File: src/rtl/txuart_cfg.sv
// Configurable UART transmitter: start, DATA_BITS LSB-first, optional parity, STOP_BITS stop.
// Define TXUART_PARITY_EN to insert a parity bit (sense chosen by PARITY_ODD).
module txuart_cfg #(
  parameter int CLKS_PER_BAUD = 104,
  parameter int DATA_BITS     = 8,
  parameter int STOP_BITS     = 1,
  parameter int PARITY_ODD    = 0
) (
  input  logic                 clk,
  input  logic                 rst,
  input  logic                 wr_in,
  input  logic [DATA_BITS-1:0] data_in,
  output logic                 tx_out,
  output logic                 busy_out
);

  localparam int CW = $clog2(CLKS_PER_BAUD);
  localparam int IW = $clog2(DATA_BITS);

  if (CLKS_PER_BAUD < 2 || CLKS_PER_BAUD > 65535 || DATA_BITS < 5 || DATA_BITS > 8 ||
      STOP_BITS < 1 || STOP_BITS > 2 || PARITY_ODD < 0 || PARITY_ODD > 1) begin : g_bad_param
    $error("txuart_cfg: illegal parameter value");
  end

`ifdef TXUART_PARITY_EN
  typedef enum logic [2:0] {IDLE, START, DATA, PARITY, STOP} state_t;
`else
  typedef enum logic [2:0] {IDLE, START, DATA, STOP} state_t;
`endif

  state_t               state, state_n;
  logic [CW-1:0]        cnt, cnt_n;
  logic [IW-1:0]        idx, idx_n;
  logic [DATA_BITS-1:0] shreg, shreg_n;
  logic                 tx_n, busy_n;
  logic                 baud_end;

`ifdef TXUART_PARITY_EN
  logic par, par_n;
`endif

  assign baud_end = (cnt == CW'(CLKS_PER_BAUD - 1));

  always_comb begin
    state_n = state;
    cnt_n   = cnt;
    idx_n   = idx;
    shreg_n = shreg;
    tx_n    = tx_out;
    busy_n  = busy_out;
`ifdef TXUART_PARITY_EN
    par_n   = par;
`endif
    case (state)
      IDLE: begin
        tx_n   = 1'b1;
        busy_n = 1'b0;
        if (wr_in) begin
          state_n = START;
          cnt_n   = '0;
          idx_n   = '0;
          shreg_n = data_in;
          tx_n    = 1'b0;
          busy_n  = 1'b1;
`ifdef TXUART_PARITY_EN
          par_n   = (^data_in) ^ 1'(PARITY_ODD);
`endif
        end
      end
      START: begin
        if (baud_end) begin
          state_n = DATA;
          cnt_n   = '0;
          tx_n    = shreg[0];
          shreg_n = shreg >> 1;
        end else begin
          cnt_n = cnt + CW'(1);
        end
      end
      DATA: begin
        if (baud_end) begin
          cnt_n = '0;
          if (idx == IW'(DATA_BITS - 1)) begin
            idx_n = '0;
`ifdef TXUART_PARITY_EN
            state_n = PARITY;
            tx_n    = par;
`else
            state_n = STOP;
            tx_n    = 1'b1;
`endif
          end else begin
            idx_n   = idx + IW'(1);
            tx_n    = shreg[0];
            shreg_n = shreg >> 1;
          end
        end else begin
          cnt_n = cnt + CW'(1);
        end
      end
`ifdef TXUART_PARITY_EN
      PARITY: begin
        if (baud_end) begin
          state_n = STOP;
          cnt_n   = '0;
          tx_n    = 1'b1;
        end else begin
          cnt_n = cnt + CW'(1);
        end
      end
`endif
      STOP: begin
        if (baud_end) begin
          cnt_n = '0;
          if (idx == IW'(STOP_BITS - 1)) begin
            // line already high; dropping busy here gives the single idle cycle
            state_n = IDLE;
            idx_n   = '0;
            busy_n  = 1'b0;
          end else begin
            idx_n = idx + IW'(1);
          end
        end else begin
          cnt_n = cnt + CW'(1);
        end
      end
      default: begin
        state_n = IDLE;
        cnt_n   = '0;
        idx_n   = '0;
        tx_n    = 1'b1;
        busy_n  = 1'b0;
      end
    endcase
  end

  always_ff @(posedge clk) begin
    if (rst) begin
      state    <= IDLE;
      cnt      <= '0;
      idx      <= '0;
      shreg    <= '0;
      tx_out   <= 1'b1;
      busy_out <= 1'b0;
`ifdef TXUART_PARITY_EN
      par      <= 1'b0;
`endif
    end else begin
      state    <= state_n;
      cnt      <= cnt_n;
      idx      <= idx_n;
      shreg    <= shreg_n;
      tx_out   <= tx_n;
      busy_out <= busy_n;
`ifdef TXUART_PARITY_EN
      par      <= par_n;
`endif
    end
  end

endmodule

File: config.mk
export PLATFORM = asap7
export DESIGN_NAME = txuart_cfg
export DESIGN_NICKNAME = d
export VERILOG_FILES = /design/src/rtl/txuart_cfg.sv
export SDC_FILE = /design/constraint.sdc
export NUM_CORES = 1
export LEC_CHECK = 0
export BUFFER_PORTS_ARGS = -buffer_cell BUFx2_ASAP7_75t_R
export CAP_MARGIN = 25
export CORE_MARGIN = 1
export CORE_UTILIZATION = 40
export CORNER = TC
export DETAILED_ROUTE_END_ITERATION = 12
export PLACE_DENSITY = 0.69
export SLEW_MARGIN = 20
export SYNTH_ARGS = -nofsm -noshare
export SYNTH_HDL_FRONTEND = slang
export SYNTH_SLANG_ARGS = --single-unit
File: constraint.sdc
# times in ps, capacitances in fF
create_clock -name clk -period 300 [get_ports clk]
set_input_delay 60 -clock clk [delete_from_list [all_inputs] [get_ports clk]]
set_output_delay 60 -clock clk [all_outputs]
set_load 1 [all_outputs]
* Word-level counts from Yosys, hierarchy flattened
Cells that the tools add are included.
** Word-level totals
- Register bits after elaboration :: 23
- Bits of input ports :: 11
- Output and inout bits :: 2
- Word-level logic and storage cells :: 63
** Operators by class
- Add/sub/neg operators :: 2
- Eq/ne operators :: 12
- Muxes and demuxes :: 30
- Bitwise logic cells :: 3
- Reductions and logical operators :: 10
** Operators by type and width (count)
- $mux 3 :: 11
- $mux 8 :: 4
- $pmux 3 s4 :: 2
- $pmux 8 s3 :: 1
- $mux 7 :: 2
- $ne 2x2->1 const B :: 7
- $pmux 7 s2 :: 1
- $add 7x1->7 const B :: 1
- $eq 7x7->1 const B :: 1
- $mux 1 :: 7
- $eq 3x2->1 const B :: 2
- $logic_not 3->1 :: 2
- $reduce_and 3->1 :: 2
- $reduce_and 6->1 :: 1
- $reduce_and 5->1 :: 1
- $pmux 1 s4 :: 1
- $reduce_and 4->1 :: 1
- $add 3x1->3 const B :: 1
- $eq 3x1->1 const B :: 1
- $eq 3x3->1 const B :: 1
- $not 1->1 :: 3
- $pmux 1 s3 :: 1
- $reduce_bool 3->1 :: 1
- $reduce_or 3->1 :: 1
- $reduce_or 2->1 :: 1

* Longest topological paths before layout
Gate-level depths: netlist of the first run.
- Depth in word-level cells :: 4
- Mapped depth :: 7
- Depth with buffers taken out :: 5

* Least setup slack after synthesis of the first run
No wires, ideal clock.
- Path kind :: reg2reg
- Start :: reg cnt[1]
- End :: reg shreg[7]
- Setup time :: 21.3 ps
- Arrival :: 254.3 ps
- Data required time :: 278.7 ps
- Setup slack :: 24.4 ps
- Stages on the path, launching flop included :: 6
- Path buffers :: 0
- Period minus slack after synthesis :: 275.6 ps
- Cells stage by stage :: DFFHQNx1 > OR4x1 > OR5x1 > AOI21x1 > NOR2x2 > OAI21x1
** Between the ends
- Cells in the longest elaborated chain, start to end :: 3
- Elaborated cells between the ends (all ways) :: 4
- Classes of those cells :: eq/ne (3); reduce/logical (1)
** Ends and longest elaborated chain
- start: declaration :: RTL line 32 : logic [CW-1:0] cnt, cnt_n;
- start signal: assignment :: RTL line 150 : cnt <= cnt_n;
- $eq 7x7->1 * :: RTL line 42 : assign baud_end = (cnt == CW'(CLKS_PER_BAUD - 1));
- $ne 2x2->1 (no source line)
- $reduce_and 5->1 (no source line) *
- end signal: assignment :: RTL line 152 : shreg <= shreg_n;
- end: declaration :: RTL line 34 : logic [DATA_BITS-1:0] shreg, shreg_n;
Every way passes the cells marked *; elsewhere a longest branch is shown, timed or not.
A chain may end at the register's enable or synchronous reset.

* Worst setup path after layout of the first run
- Start :: reg cnt[1]
- End :: reg idx[2]
** Between the ends
- Cells in the longest elaborated chain, start to end :: 3
- Elaborated cells between the ends (all ways) :: 4
- Classes of those cells :: eq/ne (3); reduce/logical (1)
** Ends and longest elaborated chain
- $eq 7x7->1 * :: RTL line 42
- $ne 2x2->1 (no source line)
- $reduce_and 4->1 (no source line) *
- end signal: assignment :: RTL line 151 : idx <= idx_n;
- end: declaration :: RTL line 33 : logic [IW-1:0] idx, idx_n;
Marked as above.

==> results of run 1 <==
[cell type report]
class,count,share of cell area
inverters,13,0.0265
clock buffers,4,0.0156
flip-flops and latches,22,0.299
repair buffers,18,0.0653
well taps,50,0.0680
multi-input cells,107,0.525
[sequential cells by signal, summed over array words and instances, names as in the netlist]
register and count:
cnt 7, state 2, tx_out 1, busy_out 1
idx 3, shreg 8
[path summary, 6_finish.rpt]
| path | from | to | slack (ps) | depth (start not counted) |
|---|---|---|---|---|
| max | cnt[1]$_SDFFE_PP0P_ | idx[2]$_SDFFE_PP0P_ | 15 | 5 |
| min | data_in[7] | shreg[7]$_SDFFE_PP0P_ | 36 | 4 |
| max reg2reg | cnt[1]$_SDFFE_PP0P_ | idx[2]$_SDFFE_PP0P_ | 15 | 5 |
| min reg2reg | shreg[6]$_SDFFE_PP0P_ | shreg[6]$_SDFFE_PP0P_ | 56 | 1 |
[power by group through the flow]
| stage | Clock, W | Sequential, W | Combinational [W] |
|---|---|---|---|
| global route | 0.0000470 | 0.0000940 | 0.0000352 |
| floorplan | 0 | 0.0000972 | 0.0000279 |
| finish | 0.0000434 | 0.0000939 | 0.0000336 |
| detailed placement | 0 | 0.0000977 | 0.0000336 |
| global placement | 0 | 0.0000977 | 0.0000331 |
| CTS | 0.0000447 | 0.0000939 | 0.0000337 |
[layer usage]
metal,vias to the layer above,track usage,share of wire
M4,16,0.0143,0.066
M5,0,0.0238,0.045
M1,564,-,-
M6,0,0,0
M2,750,0.122,0.38
M3,83,0.111,0.50
M7,-,0,0
[logic make-up (layout without fill, tap and decap cells)]
family | count (synthesis) | in the layout
AND/OR/NAND/NOR | 57 | 57
XOR/XNOR | 1 | 1
flip-flops | 22 | 22
AO/OA/AOI/OAI | 47 | 47
buffers and inverters | 21 | 35
adder cells (fa/ha/maj) | 2 | 2
[cells in the final DEF, fill, tap and decap left out, drive strengths merged]
| cell | n |
|---|---|
| AND2 | 2 |
| AND3 | 4 |
| AND4 | 4 |
| AND5 | 1 |
| AO21 | 4 |
| AO32 | 1 |
| AO33 | 1 |
| AOI21 | 4 |
| AOI211 | 7 |
| BUF | 22 |
| DFFHQN | 22 |
| INV | 13 |
| MAJ | 2 |
| NAND2 | 16 |
| NOR2 | 9 |
| NOR3 | 1 |
| OA21 | 23 |
| OA211 | 2 |
| OAI21 | 4 |
| OAI22 | 1 |
| OR2 | 1 |
| OR3 | 12 |
| OR4 | 5 |
| OR5 | 2 |
| XNOR2 | 1 |
[critical path, stage by stage, from the launching register on]
cell,delay (ps)
DFFHQNx1_ASAP7_75t_R,80
OR3x1_ASAP7_75t_R,41
OR5x1_ASAP7_75t_R,70
OAI21x1_ASAP7_75t_R,33
OAI21x1_ASAP7_75t_R,17
AO33x2_ASAP7_75t_R,43
[through the flow]
stage          utilization  setup WS, ps  cells  hold WS (ps)
2_1_floorplan            -          24.4    150          56.0
3_3_place_gp         0.460          23.4    210          57.6
3_5_place_dp         0.460          20.4    210          57.5
4_1_cts              0.467          17.1    214          35.6
5_1_grt              0.467          8.87    214          35.3
6_report             0.467          15.1    214          36.5
==> results.py, run 1 <==
metrics = {
    "outcome": {
        "run_status": "complete, no violations",
    },
    "logic_synthesis": {
        "cells_after_synth": 150,
        "synthXorXnorAreaFrac": 0.00848,
        "synth_adder_area_share": 0.0139,
        "ys_ff_latch": 22,
        "combinational_family_with_the_most_area_after_synthesis": "compound AO/OA/AOI/OAI gates",
        "syn_area_per_cell_um2": 0.126,
        "synthSimpleGateAreaFrac": 0.283,
        "synth-async-reset-ratio": 0,
        "synth.distinct_cells": 28,
        "synth_commonest_cells": "23 x OA21x2_ASAP7_75t_R, 22 x DFFHQNx1_ASAP7_75t_R, 16 x NAND2x1_ASAP7_75t_R, 13 x INVx1_ASAP7_75t_R, 12 x OR3x1_ASAP7_75t_R",
        "syn_nets": 161,
        "seq_area_frac_synth": 0.339,
        "post-synth-top-area-cell": "DFFHQNx1_ASAP7_75t_R",
        "yosys_warnings": 1,
        "synth_top_area_frac": 0.339,
        "yosys-top-cells-area": "DFFHQNx1_ASAP7_75t_R 34%, OA21x2_ASAP7_75t_R 12%, NAND2x1_ASAP7_75t_R 7.4%, AOI211x1_ASAP7_75t_R 6.5%, OR3x1_ASAP7_75t_R 5.6%",
        "synth_compound_area_frac": 0.291,
        "netlist_area_um2": 18.9,
        "synth_most_common_cell": "OA21x2_ASAP7_75t_R",
        "dominantRegCellSynth": "DFFHQNx1_ASAP7_75t_R",
    },
    "placement": {
        "place.port_buffers": 12,
        "place.detailed.hpwl_um": 254,
        "postPlaceCellArea_um2": 21.1,
        "gpl.final_weighted_congestion": 0.522,
    },
    "power_and_ir_drop": {
        "power.internal_w": 0.000123,
        "power-per-cell-area_nw_per_um2": 7970,
        "vdd_drop_max_v": 0.00164,
        "power.total_w": 0.000171,
        "share_seq_of_total_power": 0.550,
        "power.switching_w": 0.0000474,
        "share_comb_of_total_power": 0.197,
        "switching_share": 0.278,
        "clock_power_share": 0.254,
        "power_leakage_nw": 17.3,
    },
    "grt": {
        "grt_util_all_layers": 0.0557,
        "grt_pass1_vias": 1344,
        "grt_first_pass_wirelength_um": 569,
        "gr-total-overflow": 0,
        "largest_net_degree_at_the_start_of_global_routing": 16,
    },
    "drt": {
        "m4_length_um": 22,
        "finalWirelength_um": 335,
        "m2_length_um": 128,
        "m3_length_um": 169,
        "route.detailed.drc": 0,
        "wire_per_inst_um": 1.57,
        "vias": 1413,
        "number_of_search_and_repair_iterations_in_the_first_detailed_routing_pass": 4,
        "avgViaCountPerCell": 6.60,
        "drt.antenna.violating_nets": 0,
        "initialDrtViolationCount": 33,
    },
    "floorplanning": {
        "rows": 25,
        "dieArea_um2": 78.8,
        "die_height_um": 8.88,
        "core_region_um2": 45.9,
        "design.portCount": 13,
        "die_w_um": 8.88,
        "initial_utilization": 0.412,
    },
    "final_layout": {
        "nets": 176,
        "layout.area.seq_um2": 6.42,
        "multi_input_comb_area_um2": 11.3,
        "share_of_cells_above_drive_strength_1": 0.341,
        "insertedDiodeCount": 0,
        "design_area_um2": 21.4,
        "num-fill-cells": 237,
        "layout-area-overhead-vs-synth_pct": 13.4,
    },
    "timing": {
        "final.setup.tns_ps": 0,
        "rsz0062_at_grt": "false",
        "timing.final.setup_violations": 0,
        "finalCritPeriodShare": 0.950,
        "final.min_clock_period_ps": 285,
        "maxClockFrequency_mhz": 3510,
        "fin_worst_skew_ps": 4.12,
        "timing.final.hold_violations": 0,
        "slew_headroom": 0.788,
        "timing.final.max_slew_violations": 0,
        "transition_time_at_the_pin_with_the_least_slew_margin_ps": 67.7,
    },
    "critical_path": {
        "cp_data_arrival_time_ps": 334,
        "critical_path_required_ps": 350,
        "setup.worst_path.end_class": "flop",
        "crit_path_max_fanout": 7,
        "setup.worst_path.class": "flop to flop",
        "critPathLaunchType": "flop",
    },
    "cts": {
        "cts_buffer_depth": 2,
        "clock_tree_from_tritoncts": "built",
        "cts.repair.resized": 0,
        "cts.sinks": 22,
        "clock-root-buffer": "BUFx2_ASAP7_75t_R",
        "htreeDepth": 1,
        "cts.reportedPaths.clkPinSlew_ps": 39,
        "cts_made_buffers": 3,
        "cts-hold-fix-buffers": 0,
        "insertion_delay_ps": 49,
        "post-cts-setup-buffers": 0,
    },
    "job": {
        "max-cap-violations": 0,
    },
    "worst_hold_path": {
        "min-delay-path-class": "input port to flop",
    },
}
No activity file was read; power rests on OpenSTA's default activity.
==> inputs of run 2 (changes only) <==
--- a/config.mk
+++ b/config.mk
@@ -11,7 +11,7 @@
 export CORE_UTILIZATION = 40
 export CORNER = TC
 export DETAILED_ROUTE_END_ITERATION = 12
-export PLACE_DENSITY = 0.69
+export PLACE_DENSITY = 0.66
 export SLEW_MARGIN = 20
 export SYNTH_ARGS = -nofsm -noshare
 export SYNTH_HDL_FRONTEND = slang
==> run 2 against run 1 <==
Critical path depth did not move. Core utilization unchanged. Combinational power hardly changed. Total power hardly changed. Worst hold slack gained 2.5 ps. Critical endpoint unchanged.
==> results.py, run 2 (same netlist as run 1, synthesis figures left out) <==
metrics = {
    "outcome": {
        "run_status": "complete, no violations",
    },
    "power_and_ir_drop": {
        "vdd_drop_max_v": 0.00170,
        "power-per-cell-area_nw_per_um2": 7970,
        "power_leakage_nw": 17.3,
    },
    "critical_path": {
        "crit_path_max_fanout": 7,
        "critPathLaunchType": "flop",
        "setup.worst_path.class": "flop to flop",
        "cp_data_arrival_time_ps": 332,
        "setup.worst_path.end_class": "flop",
        "critical_path_required_ps": 348,
    },
    "grt": {
        "largest_net_degree_at_the_start_of_global_routing": 16,
        "gr-total-overflow": 0,
        "grt_util_all_layers": 0.0540,
        "grt_pass1_vias": 1280,
        "grt_first_pass_wirelength_um": 548,
    },
    "placement": {
        "postPlaceCellArea_um2": 21.1,
        "place.port_buffers": 12,
        "gpl.final_weighted_congestion": 0.505,
        "place.detailed.hpwl_um": 241,
    },
    "final_layout": {
        "layout_commonest_cell": "OA21x2_ASAP7_75t_R",
        "final_core_density": 0.467,
        "most-common-layout-cells": "23 x OA21x2_ASAP7_75t_R, 22 x DFFHQNx1_ASAP7_75t_R, 16 x NAND2x1_ASAP7_75t_R, 15 x BUFx2_ASAP7_75t_R, 13 x INVx1_ASAP7_75t_R",
        "largest_register_ffs": 8,
        "layout-area-overhead-vs-synth_pct": 13.4,
        "design_area_um2": 21.4,
        "share_of_cells_above_drive_strength_1": 0.341,
        "reg_top3": "shreg x8, cnt x7, idx x3",
        "largest-register": "shreg",
        "nets": 176,
        "insertedDiodeCount": 0,
    },
    "timing": {
        "timing.final.hold_violations": 0,
        "fin_worst_skew_ps": 4.63,
        "slew_headroom": 0.785,
        "timing.final.setup_violations": 0,
        "timing.final.max_slew_violations": 0,
        "transition_time_at_the_pin_with_the_least_slew_margin_ps": 68.8,
        "final.setup.tns_ps": 0,
        "finalCritPeriodShare": 0.945,
        "maxClockFrequency_mhz": 3530,
        "final.min_clock_period_ps": 284,
        "rsz0062_at_grt": "false",
        "holdWs_ps": 39.0,
    },
    "drt": {
        "m4_length_um": 19,
        "vias": 1337,
        "route.detailed.drc": 0,
        "route.top_layer_used": "M5",
        "drt.antenna.violating_nets": 0,
        "finalWirelength_um": 332,
        "m3_length_um": 167,
        "number_of_search_and_repair_iterations_in_the_first_detailed_routing_pass": 2,
        "wire_per_inst_um": 1.55,
        "m2_length_um": 131,
        "avgViaCountPerCell": 6.25,
        "initialDrtViolationCount": 56,
    },
    "cts": {
        "htreeDepth": 1,
        "clock_tree_from_tritoncts": "built",
        "cts.reportedPaths.clkPinSlew_ps": 39,
        "insertion_delay_ps": 49,
        "clock-root-buffer": "BUFx2_ASAP7_75t_R",
        "cts_buffer_depth": 2,
        "post-cts-setup-buffers": 0,
        "cts-hold-fix-buffers": 0,
        "cts.repair.resized": 0,
        "cts_made_buffers": 3,
        "cts.sinks": 22,
    },
    "job": {
        "max-cap-violations": 0,
    },
    "floorplanning": {
        "die_height_um": 8.88,
        "core_region_um2": 45.9,
        "initial_utilization": 0.412,
        "design.portCount": 13,
        "dieArea_um2": 78.8,
        "die_w_um": 8.88,
        "rows": 25,
    },
    "worst_hold_path": {
        "min-delay-path-class": "input port to flop",
    },
}
-- run 2: path summary, 6_finish.rpt --
check,start,end,slack (ps),depth (start not counted)
setup / recovery,cnt[1]$_SDFFE_PP0P_,idx[2]$_SDFFE_PP0P_,16,5
setup reg to reg,cnt[1]$_SDFFE_PP0P_,idx[2]$_SDFFE_PP0P_,16,5
hold reg to reg,shreg[4]$_SDFFE_PP0P_,shreg[4]$_SDFFE_PP0P_,57,1
hold / removal,data_in[7],shreg[7]$_SDFFE_PP0P_,39,4
-- run 2: power by group --
group	internal [W]	switching, W	leakage (nW)
Clock	0.0000164	0.0000271	0.341
Sequential	0.0000911	0.00000271	4.89
Combinational	0.0000159	0.0000177	12.0
-- run 2: routing by layer --
metal	vias to the layer above	global-route usage
M3	62	0.109
M5	0	0.0221
M6	0	0
M4	13	0.0106
M2	698	0.119
M7	-	0
M1	564	-
-- run 2: final cells by class --
| type | count | area (um^2) |
|---|---|---|
| fillers | 240 | 24.5 |
| well taps | 50 | 1.46 |
| flip-flops and latches | 22 | 6.42 |
| repair buffers | 18 | 1.40 |
| clock buffers | 4 | 0.335 |
| inverters | 13 | 0.569 |
| multi-input cells | 107 | 11.3 |
-- run 2: worst max-delay path, stage by stage, from the launching register on --
cell,delay (ps)
DFFHQNx1_ASAP7_75t_R,79
OR3x1_ASAP7_75t_R,42
OR5x1_ASAP7_75t_R,71
OAI21x1_ASAP7_75t_R,33
OAI21x1_ASAP7_75t_R,16
AO33x2_ASAP7_75t_R,43
-- run 2: through the flow --
| step | total power, W | worst slack (ps) | std cells |
|---|---|---|---|
| floorplan | 0.000125 | 24.4 | 150 |
| global placement | 0.000131 | 23.7 | 210 |
| detailed placement | 0.000131 | 20.4 | 210 |
| CTS | 0.000172 | 17.1 | 214 |
| global route | 0.000176 | 7.85 | 214 |
| finish | 0.000171 | 16.5 | 214 |
